`src/rtl/lsa_line_position.sv`:
```
// Line-sensor frame assembler: weights four ordered ADC samples into a signed
// line-position error, thresholds them into a bitmap and counts malformed frames.
module lsa_line_position #(
    parameter logic [11:0]        THRESH   = 12'd2048,
    parameter logic signed [15:0] LOST_MAG = 16'sd20000
) (
    input  logic        clk,
    input  logic        rst,
    input  logic        sample_valid,
    input  logic [1:0]  sample_ch,
    input  logic [11:0] sample_data,
    output logic        frame_valid,
    output logic [15:0] position,
    output logic [3:0]  line_bits,
    output logic        line_lost,
    output logic        frame_err,
    output logic [7:0]  err_count
);

    // state   | meaning
    // IDLE    | waiting for ch0 to open a frame
    // COLLECT | frame open, waiting for expect_ch (1..3)
    typedef enum logic {
        IDLE    = 1'b0,
        COLLECT = 1'b1
    } state_t;

    state_t             state, state_next;
    logic signed [15:0] acc;
    logic [3:0]         bits;
    logic [1:0]         expect_ch;
    logic               last_dir;

    logic [15:0]        d1, d3;
    logic signed [15:0] term, acc_sum;
    logic               hit;
    logic [3:0]         hit_vec, bits_sum;
    logic               load_first, accumulate, publish, err;

    // x3 as d + 2d, no multiplier
    assign d1 = {4'b0000, sample_data};
    assign d3 = d1 + {3'b000, sample_data, 1'b0};
    assign hit = (sample_data >= THRESH);

    always_comb begin
        term    = '0;
        hit_vec = '0;
        case (sample_ch)
            2'd0:    term = -$signed(d3);
            2'd1:    term = -$signed(d1);
            2'd2:    term = $signed(d1);
            default: term = $signed(d3);
        endcase
        hit_vec[sample_ch] = hit;
    end

    assign acc_sum  = acc + term;
    assign bits_sum = bits | hit_vec;

    always_ff @(posedge clk) begin
        if (rst) state <= IDLE;
        else     state <= state_next;
    end

    always_comb begin
        state_next = state;
        load_first = 1'b0;
        accumulate = 1'b0;
        publish    = 1'b0;
        err        = 1'b0;
        if (sample_valid) begin
            case (state)
                IDLE: begin
                    if (sample_ch == 2'd0) begin
                        load_first = 1'b1;
                        state_next = COLLECT;
                    end else begin
                        err = 1'b1;
                    end
                end
                default: begin
                    if (sample_ch == expect_ch) begin
                        accumulate = 1'b1;
                        if (sample_ch == 2'd3) begin
                            publish    = 1'b1;
                            state_next = IDLE;
                        end
                    end else if (sample_ch == 2'd0) begin
                        // a stray ch0 restarts the frame rather than being dropped
                        err        = 1'b1;
                        load_first = 1'b1;
                    end else begin
                        err        = 1'b1;
                        state_next = IDLE;
                    end
                end
            endcase
        end
    end

    always_ff @(posedge clk) begin
        if (rst) begin
            frame_valid <= 1'b0;
            position    <= '0;
            line_bits   <= '0;
            line_lost   <= 1'b0;
            frame_err   <= 1'b0;
            err_count   <= '0;
            acc         <= '0;
            bits        <= '0;
            expect_ch   <= '0;
            last_dir    <= 1'b0;
        end else begin
            frame_valid <= publish;
            frame_err   <= err;
            if (err && err_count != 8'hFF) err_count <= err_count + 8'd1;

            if (load_first) begin
                acc       <= term;
                bits      <= hit_vec;
                expect_ch <= 2'd1;
            end else if (accumulate) begin
                acc       <= acc_sum;
                bits      <= bits_sum;
                expect_ch <= expect_ch + 2'd1;
            end else if (err) begin
                expect_ch <= 2'd0;
            end

            if (publish) begin
                line_bits <= bits_sum;
                if (bits_sum != 4'd0) begin
                    position  <= acc_sum;
                    line_lost <= 1'b0;
                    last_dir  <= acc_sum[15];
                end else begin
                    // line lost: steer hard toward the side it was last seen
                    position  <= last_dir ? -LOST_MAG : LOST_MAG;
                    line_lost <= 1'b1;
                end
            end
        end
    end

endmodule

```
`config.mk`:
```
export PLATFORM = asap7
export DESIGN_NAME = lsa_line_position
export DESIGN_NICKNAME = d
export VERILOG_FILES = /design/src/rtl/lsa_line_position.sv
export SDC_FILE = /design/constraint.sdc
export NUM_CORES = 1
export LEC_CHECK = 0
export CAP_MARGIN = 20
export CORE_ASPECT_RATIO = 0.9
export CORE_UTILIZATION = 25
export CORNER = BC
export CTS_CLUSTER_DIAMETER = 40
export DETAILED_ROUTE_END_ITERATION = 6
export DONT_BUFFER_PORTS = 1
export PLACE_DENSITY = 0.46
export SYNTH_ARGS = -nofsm -noshare
export SYNTH_HDL_FRONTEND = slang
export SYNTH_SLANG_ARGS = --single-unit
```
`constraint.sdc`:
```
# times in ps, capacitances in fF
create_clock -name clk -period 342 [get_ports clk]
set_input_delay 17.1 -clock clk [delete_from_list [all_inputs] [get_ports clk]]
set_output_delay 17.1 -clock clk [all_outputs]
set_load 1 [all_outputs]
```
# Word level (Yosys, flattened, before mapping)
# Index checks and enable logic that the tools add are counted.
dict set report classes {
  addsub 6
  n_lt_le_gt_ge 3
  eq_ne 5
  n_mux 31
  bitwise 2
  n_reduce_logical 9
}
# op count
set op_table {}
lappend op_table {{$mux W16} 4}
lappend op_table {{$pmux W16 S3} 1}
lappend op_table {{$mux W1} 21}
lappend op_table {{$add A16 B16 Y16} 1}
lappend op_table {{$neg A12 Y16} 1}
lappend op_table {{$neg A14 Y16} 1}
lappend op_table {{$add A12 B13 Y14} 1}
lappend op_table {{$ge A12 B12 Y1 const B} 1}
lappend op_table {{$add A8 B1 Y8 const B} 1}
lappend op_table {{$mux W4} 2}
lappend op_table {{$ne A8 B8 Y1 const B} 1}
lappend op_table {{$and A4 B4 Y4} 1}
lappend op_table {{$eq A2 B2 Y1 const B} 2}
lappend op_table {{$mux W2} 2}
lappend op_table {{$or A4 B4 Y4} 1}
lappend op_table {{$reduce_bool A2 Y1} 2}
lappend op_table {{$reduce_bool A4 Y1} 1}
lappend op_table {{$lt A2 B3 Y1 const B} 1}
lappend op_table {{$reduce_bool A3 Y1} 1}
lappend op_table {{$add A2 B1 Y2 const B} 1}
lappend op_table {{$demux W1 S2} 1}
lappend op_table {{$eq A2 B1 Y1 const B} 1}
lappend op_table {{$eq A2 B2 Y1} 1}
lappend op_table {{$ge A2 B1 Y1 const B} 1}
lappend op_table {{other kinds (4)} 5}
dict set report totals {
  ff_bits 55
  in_bits 17
  output_inout_bits 31
  word_cells 68
}

# Logic depth before layout (Yosys ltp)
# Gate-level depths: netlist of the first run.
dict set report depth {
  depth_word 8
  depth_mapped 17
  mapped_depth_nobuf 14
}

# Least setup slack after synthesis of the first run
# No wires, ideal clock.
dict set report synth_path {
  path_kind {input to register}
  start {input port sample_data[4]}
  end {register last_dir}
  setup_ps 10.1
  arrival_ps 360.5
  required_time_ps 331.9
  setup_slack_ps -28.6
  path_stages 17
  path_buffers 3
  path_cell_list {BUFx6f > OR5x1 > BUFx6f > OR3x1 > AND2x2 > OR3x1 > OA211x2 > BUFx6f > XNOR2x1 > AO221x1 > OA21x2 > OA21x2 > OA22x2 > OA211x2 > OR4x1 > XNOR2x1 > OA211x2}
}
dict set report synth_between {
  elab_chain_cells 5
  elab_cells_between_ends 10
  classes_between {add/sub (4); order compare (1); mux (1); bitwise (2); reduce/logical (2)}
}
# element line
set synth_rtl {}
lappend synth_rtl {{start, declared} 11} ;# input logic [11:0] sample_data,
lappend synth_rtl {{parallel branches: the longest is 5 deep, another holds $neg A14 Y16} n/a}
lappend synth_rtl {{end signal, assigned} 135} ;# last_dir <= acc_sum[15];
lappend synth_rtl {{end, declared} 32} ;# logic last_dir;
# Parallel ways; which one is timed is not known.
# A chain may end at the register's enable or synchronous reset.

# Worst setup path in the final report of the first run
dict set report layout_path {
  start {register acc[0]}
  end {register position[14]}
}
dict set report layout_between {
  elab_chain_cells 2
}
# element line
set layout_rtl {}
lappend layout_rtl {{start, declared} 29} ;# logic signed [15:0] acc;
lappend layout_rtl {{start signal, assigned} 119} ;# acc <= term;
lappend layout_rtl {{start signal, assigned} 123} ;# acc <= acc_sum;
lappend layout_rtl {{$add A16 B16 Y16} 57} ;# assign acc_sum = acc + term;
lappend layout_rtl {{$mux W16} 132} ;# if (bits_sum != 4'd0) begin
lappend layout_rtl {{end signal, assigned} 133} ;# position <= acc_sum;
lappend layout_rtl {{end signal, assigned} 138} ;# position <= last_dir ? -LOST_MAG : LOST_MAG;
lappend layout_rtl {{end, declared} 13} ;# output logic [15:0] position,
# Every way passes these cells.

==> summary.md, run 1 <==
| Metric | Value |
|---|---|
| Outcome | `finished clean` |
| H-tree levels | `2` |
| Ports | `48` |
| CP Buf/Inv Count | `1` |
| Final setup violation count | `0` |
| Largest net degree at the start of global routing | `36` |
| Wire length per cell | `2.30 µm` |
| FF-to-FF path depth | `14` |
| Number of synthesized register bits | `55` |
| Inserted Clock Buffers | `5` |
| Startpoint type of the worst setup path | `flop` |
| Core footprint | `296 µm²` |
| CP arrival | `368 ps` |
| Post-Syn Area | `75.2 µm²` |
| Number of I/O port buffers | `0` |
| Synth Area per Inst | `0.116 µm²` |
| Most Frequent Cell on Critical Path | `MAJx2` |
| Yosys cell types | `39` |
| Sink Count | `55` |
| Placed cells | `786` |
| Number of diodes | `0` |
| DR vias/cell | `7.44` |
| Detail Placement HPWL | `1380 µm` |
| CP top delay family | `adder cells` |
| Drc violations | `0` |
| Total of max-cap violations | `0` |
| Clock Pin Slew Worst Setup and Hold Paths | `24 ps` |
| Drt first pass iters | `3` |
| Worst path max stage delay | `47 ps` |
| PwrDens | `8450 nW/µm²` |
| GRT Util Overall | `5.86%` |
| Initial drt markers | `86` |
| Die Wd | `20.3 µm` |
| Path type of the worst setup path | `reg -> reg` |
| Setup TNS | `0 ps` |
| Initial Util | `25.4%` |
| CTS tree | `done` |
| Worst path required time | `377 ps` |
| Worst Hold Path Cells | `4` |
| Placer congestion estimate | `0.545` |
| DRT Wirelength | `1840 µm` |
| Critical path fanouts, max | `4` |
| Final worst path period need | `333 ps` |
| Post-Syn Nets | `666` |
| Layout cell share with drive strength beyond 1 | `39.5%` |
| RSZ-0062 raised after global routing | `true` |
| Synthesized netlist cell count | `648` |
| Slew headroom | `46.0%` |
| DR WL M3 | `743 µm` |
| Antenna-violating nets left | `0` |
| Rows | `60` |
| Wire length on M2 | `962 µm` |
| Asr flop ratio synth | `0%` |
| Crit-path cells | `INVx2 -> AND2x2 -> FAx1 -> MAJx2 -> MAJx2 -> MAJx2 -> OAI22x1 -> AO32x1 -> NOR3x1 -> AO221x1 -> NAND2x1 -> XNOR2x2 -> AO21x1 -> AOI21x1` |
| Die Ht | `18.5 µm` |
| Hold_ws | `4.66 ps` |
| Synth warn | `1` |
| Slowest CP cell | `DFFHQNx1` |
| Final cell count without fillers | `803` |
| Most frequent cells in the layout | `78 x INVx1, 57 x BUFx3, 55 x DFFHQNx1` |
| Number of global-route vias before repair | `5092` |
| Worst hold path class | `in -> reg` |
| Max VDD drop | `0.00236 V` |
| First-pass GRT wire length | `2810 µm` |
| CTS max path bufs | `2` |
| FILL cells | `1377` |
| Pins over their slew limit | `0` |
| CTS root buf | `BUFx4` |
| Routed wl M4 | `117 µm` |
| Layout area overhead | `9.78%` |
| Achievable clock frequency | `3000 MHz` |
| Grt ovf | `0` |
| Nets@finish | `700` |
| Die ar. | `374 µm²` |
| Worst Tran Pin Value | `173 ps` |
| Most used DFF post-synth | `DFFHQNx1` |
| Crit path capture type | `flop` |
| Vias | `5972` |
| Multi-input logic area | `52.8 µm²` |
| Stages on the worst setup path | `14` |
| Hold Vio Cnt, Final | `0` |
| Leakage power | `0.0553 µW` |
| Clock latency on the worst-skew pair | `47 ps` |
| Register area | `16.0 µm²` |
| Clk_skew | `3.83 ps` |
| Post-synthesis sequential area ratio | `21.3%` |
| Crit share post-route | `97.4%` |
| Commonest non-fill, non-tap cell in the layout | `INVx1` |
state kept, by name, summed over array words and instances, names as in the netlist:
| signal | count |
|---|---|
| state | 1 |
| expect_ch | 2 |
| acc | 16 |
| line_lost | 1 |
| err_count | 8 |
| last_dir | 1 |
| position | 16 |
| frame_valid | 1 |
| bits | 4 |
| line_bits | 4 |
| frame_err | 1 |
cells in the mapped netlist (31+ instances only):
cell type	number	area share [%]
INVx1	79	4.6
DFFHQNx1	55	21
AO21x1	47	5.5
OA211x2	41	6.4
AND2x2	37	4.3
BUFx2	35	3.4
XNOR2x2	35	7.5
OR3x1	34	4.0
NAND2x1	33	3.8
AND3x1	32	3.7
NOR2x1	31	3.6
OA21x2	31	4.2
worst paths after layout:
kind	to	slack, ps	start
max reg2reg	position[14]	9	acc[0]
min reg2reg	position[8]	42	position[8]
max	position[14]	9	acc[0]
min	bits[2]	5	sample_data[11]
power by group:
part           switching (µW)  internal, µW  leakage (µW)  total (µW)
Sequential               8.09           249       0.00904         257
Combinational             124           150        0.0454         274
Clock                    88.1          77.6      0.000935         166
routing by layer:
layer	vias to the layer above	track usage [%]	share of wire [%]
M6	0	0	0
M3	228	9.61	40
M4	19	1.43	6.3
M5	0	0.849	1.1
M7	-	0	0
M2	3356	16.9	52
M1	2369	-	-
final cells by class:
type / instances / area share, %
flip-flops and latches: 55 / 19.4
inverters: 79 / 4.20
multi-input cells: 475 / 64.0
repair buffers: 66 / 6.84
well taps: 120 / 4.24
clock inverters: 2 / 0.177
clock buffers: 6 / 1.15
timing repair:
| action | CTS | global route |
|---|---|---|
| endpoints found under the hold margin | 25 | 0 |
| setup endpoints to repair | 0 | 4 |
| hold buffers | 9 | 0 |
| resized for setup | 0 | 1 |
| setup buffers | 0 | 0 |
worst register-to-register path: cells and delay by family, from the launching register on:
kind	cells	stage delay [ps]
AO/OA/AOI/OAI	5	93
XOR/XNOR	1	28
adder cells (fa/ha/maj)	4	95
buffers and inverters	1	12
flip-flops	1	47
AND/OR/NAND/NOR	3	47
per-stage QoR:
step / area (µm²) / setup WS (ps) / total power, µW / utilization [%]
after detailed placement: 80.8 / -18.1 / 537 / 27.3
after CTS: 82.5 / 5.66 / 701 / 27.9
after global placement: 80.8 / -15.0 / 537 / 27.3
after global routing: 82.5 / -2.26 / 720 / 27.9
final: 82.5 / 8.78 / 697 / 27.9
after floorplan: 75.5 / -23.0 / 507 / -
kinds of logic (layout without fill, tap and decap cells):
kind of cell,Yosys count,after routing,synth area share [%]
flip-flops,55,55,21.3
XOR/XNOR,45,45,9.66
buffers and inverters,118,153,8.69
AND/OR/NAND/NOR,215,215,26.2
AO/OA/AOI/OAI,206,206,32.5
adder cells (fa/ha/maj),9,9,1.67
Note: power is estimated with default switching activity, not from simulation.
==> run 2: changes to the inputs <==
SETUP_SLACK_MARGIN = 50.0   (was not set)
==> summary.md, run 2 (synthesized netlist as in run 1, its figures left out) <==
| Metric | Value |
|---|---|
| Outcome | `finished clean` |
| Total of max-cap violations | `0` |
| Setup TNS | `0 ps` |
| Drc violations | `0` |
| Ports | `48` |
| Die ar. | `374 µm²` |
| Wire length per cell | `2.24 µm` |
| GRT Util Overall | `5.73%` |
| Grt ovf | `0` |
| Worst setup margin | `12.5 ps` |
| PwrDens | `9010 nW/µm²` |
| Worst hold path class | `in -> reg` |
| Clk_skew | `3.55 ps` |
| RSZ-0062 raised after global routing | `true` |
| Placer congestion estimate | `0.546` |
| Rows | `60` |
| Leakage power | `0.0569 µW` |
| Max VDD drop | `0.00328 V` |
| Number of I/O port buffers | `0` |
| Hold Vio Cnt, Final | `0` |
| Number of diodes | `0` |
| Antenna-violating nets left | `0` |
| Worst path required time | `381 ps` |
| Critical path fanouts, max | `4` |
| Startpoint type of the worst setup path | `flop` |
| Placed cells | `791` |
| Routed wl M4 | `106 µm` |
| Path type of the worst setup path | `reg -> reg` |
| Most frequent cells in the layout | `78 x INVx1, 65 x BUFx3, 55 x DFFHQNx1` |
| Clock Pin Slew Worst Setup and Hold Paths | `24 ps` |
| Pre-CTS WS | `-21.6 ps` |
| Worst Hold Path Cells | `4` |
| Die Ht | `18.5 µm` |
| Nets@finish | `709` |
| Top Registers | `acc: 16 flops, position: 16 flops, err_count: 8 flops` |
| Final setup violation count | `0` |
| Sink Count | `55` |
| CP arrival | `369 ps` |
| Initial drt markers | `124` |
| Worst Tran Pin Value | `176 ps` |
| Number of global-route vias before repair | `5138` |
| DR vias/cell | `7.36` |
| FF-to-FF path depth | `14` |
| H-tree levels | `2` |
| Slew headroom | `45.1%` |
| FILL cells | `1348` |
| Die Wd | `20.3 µm` |
| Core footprint | `296 µm²` |
| Vias | `5975` |
| Pins over their slew limit | `0` |
| Layout cell share with drive strength beyond 1 | `40.3%` |
| Final cell count without fillers | `812` |
| DR WL M3 | `737 µm` |
| Detail Placement HPWL | `1380 µm` |
| CTS root buf | `BUFx4` |
| Total power draw | `756 µW` |
| Crit path capture type | `flop` |
| Final worst path period need | `329 ps` |
| DRT Wirelength | `1820 µm` |
| Initial Util | `25.4%` |
| Wire length on M2 | `959 µm` |
| Final Instance Area | `83.9 µm²` |
| CTS max path bufs | `2` |
| Achievable clock frequency | `3040 MHz` |
| Drt first pass iters | `4` |
| Clock latency on the worst-skew pair | `46 ps` |
| Placed inst area | `81.3 µm²` |
| Inserted Clock Buffers | `5` |
| CTS tree | `done` |
| Crit share post-route | `96.3%` |
| Largest net degree at the start of global routing | `36` |
| Layout area overhead | `11.6%` |
| Commonest non-fill, non-tap cell in the layout | `INVx1` |
| First-pass GRT wire length | `2790 µm` |
==> run 2: cell count changes in the layout (fill, tap and decap cells not counted) <==
cell    delta
INVx3      -2
BUFx12     +1
BUFx24     +1
BUFx3      +8
BUFx6f     +1
==> run 2: per-stage QoR <==
step	hold WS (ps)	util [%]
floorplan	23.1	-
global placement	15.8	27.5
detailed placement	17.0	27.5
CTS	2.49	28.3
global route	4.75	28.4
finish	5.25	28.4
==> run 2: timing repair <==
action | CTS | global route
pin swaps | 9 | 3
setup buffers | 3 | 1
resized for setup | 1 | 0
endpoints found under the hold margin | 25 | 0
endpoints found under the setup margin | 15 | 16
hold buffers | 9 | 0
==> run 2: path summary, 6_finish.rpt <==
| path | start | endpoint | slack, ps |
|---|---|---|---|
| max reg2reg | acc[0] | last_dir | 13 |
| min | sample_data[11] | bits[2] | 5 |
| max | acc[0] | last_dir | 13 |
| min reg2reg | position[7] | position[7] | 42 |
==> run 2: layout make-up <==
class / instances / area, µm² / share of cell area (%)
clock buffers: 8 / 1.62 / 1.93
inverters: 79 / 3.47 / 4.14
multi-input cells: 475 / 52.8 / 62.9
flip-flops and latches: 55 / 16.0 / 19.1
well taps: 120 / 3.50 / 4.17
repair buffers: 75 / 6.49 / 7.73
==> run 2: per-layer routing <==
| metal | global-route usage [%] | part of all wire (%) | vias to the layer above |
|---|---|---|---|
| M1 | - | - | 2385 |
| M2 | 16.7 | 53 | 3345 |
| M3 | 9.62 | 40 | 228 |
| M4 | 1.05 | 5.8 | 17 |
| M5 | 0.730 | 0.93 | 0 |
| M6 | 0 | 0 | 0 |
| M7 | 0 | 0 | - |
==> run 2: power by group <==
part / total (µW) / internal, µW / leakage [µW] / switching (µW)
Combinational: 279 / 154 / 0.0463 / 125
Sequential: 257 / 249 / 0.00904 / 8.06
Clock: 220 / 133 / 0.00152 / 86.9
Total: 756 / 536 / 0.0569 / 220
==> run 2: worst max-delay path, cell delays in order, from the launching register on <==
cell and delay (ps):
DFFHQNx1 46, INVx2 12, AND3x1 19, AOI211x1 10, MAJx2 25, MAJx2 21
MAJx2 21, OA222x2 24, OA21x2 19, OA21x2 16, OA22x2 21, OA211x2 22
OR4x1 28, XNOR2x1 14, OA211x2 22
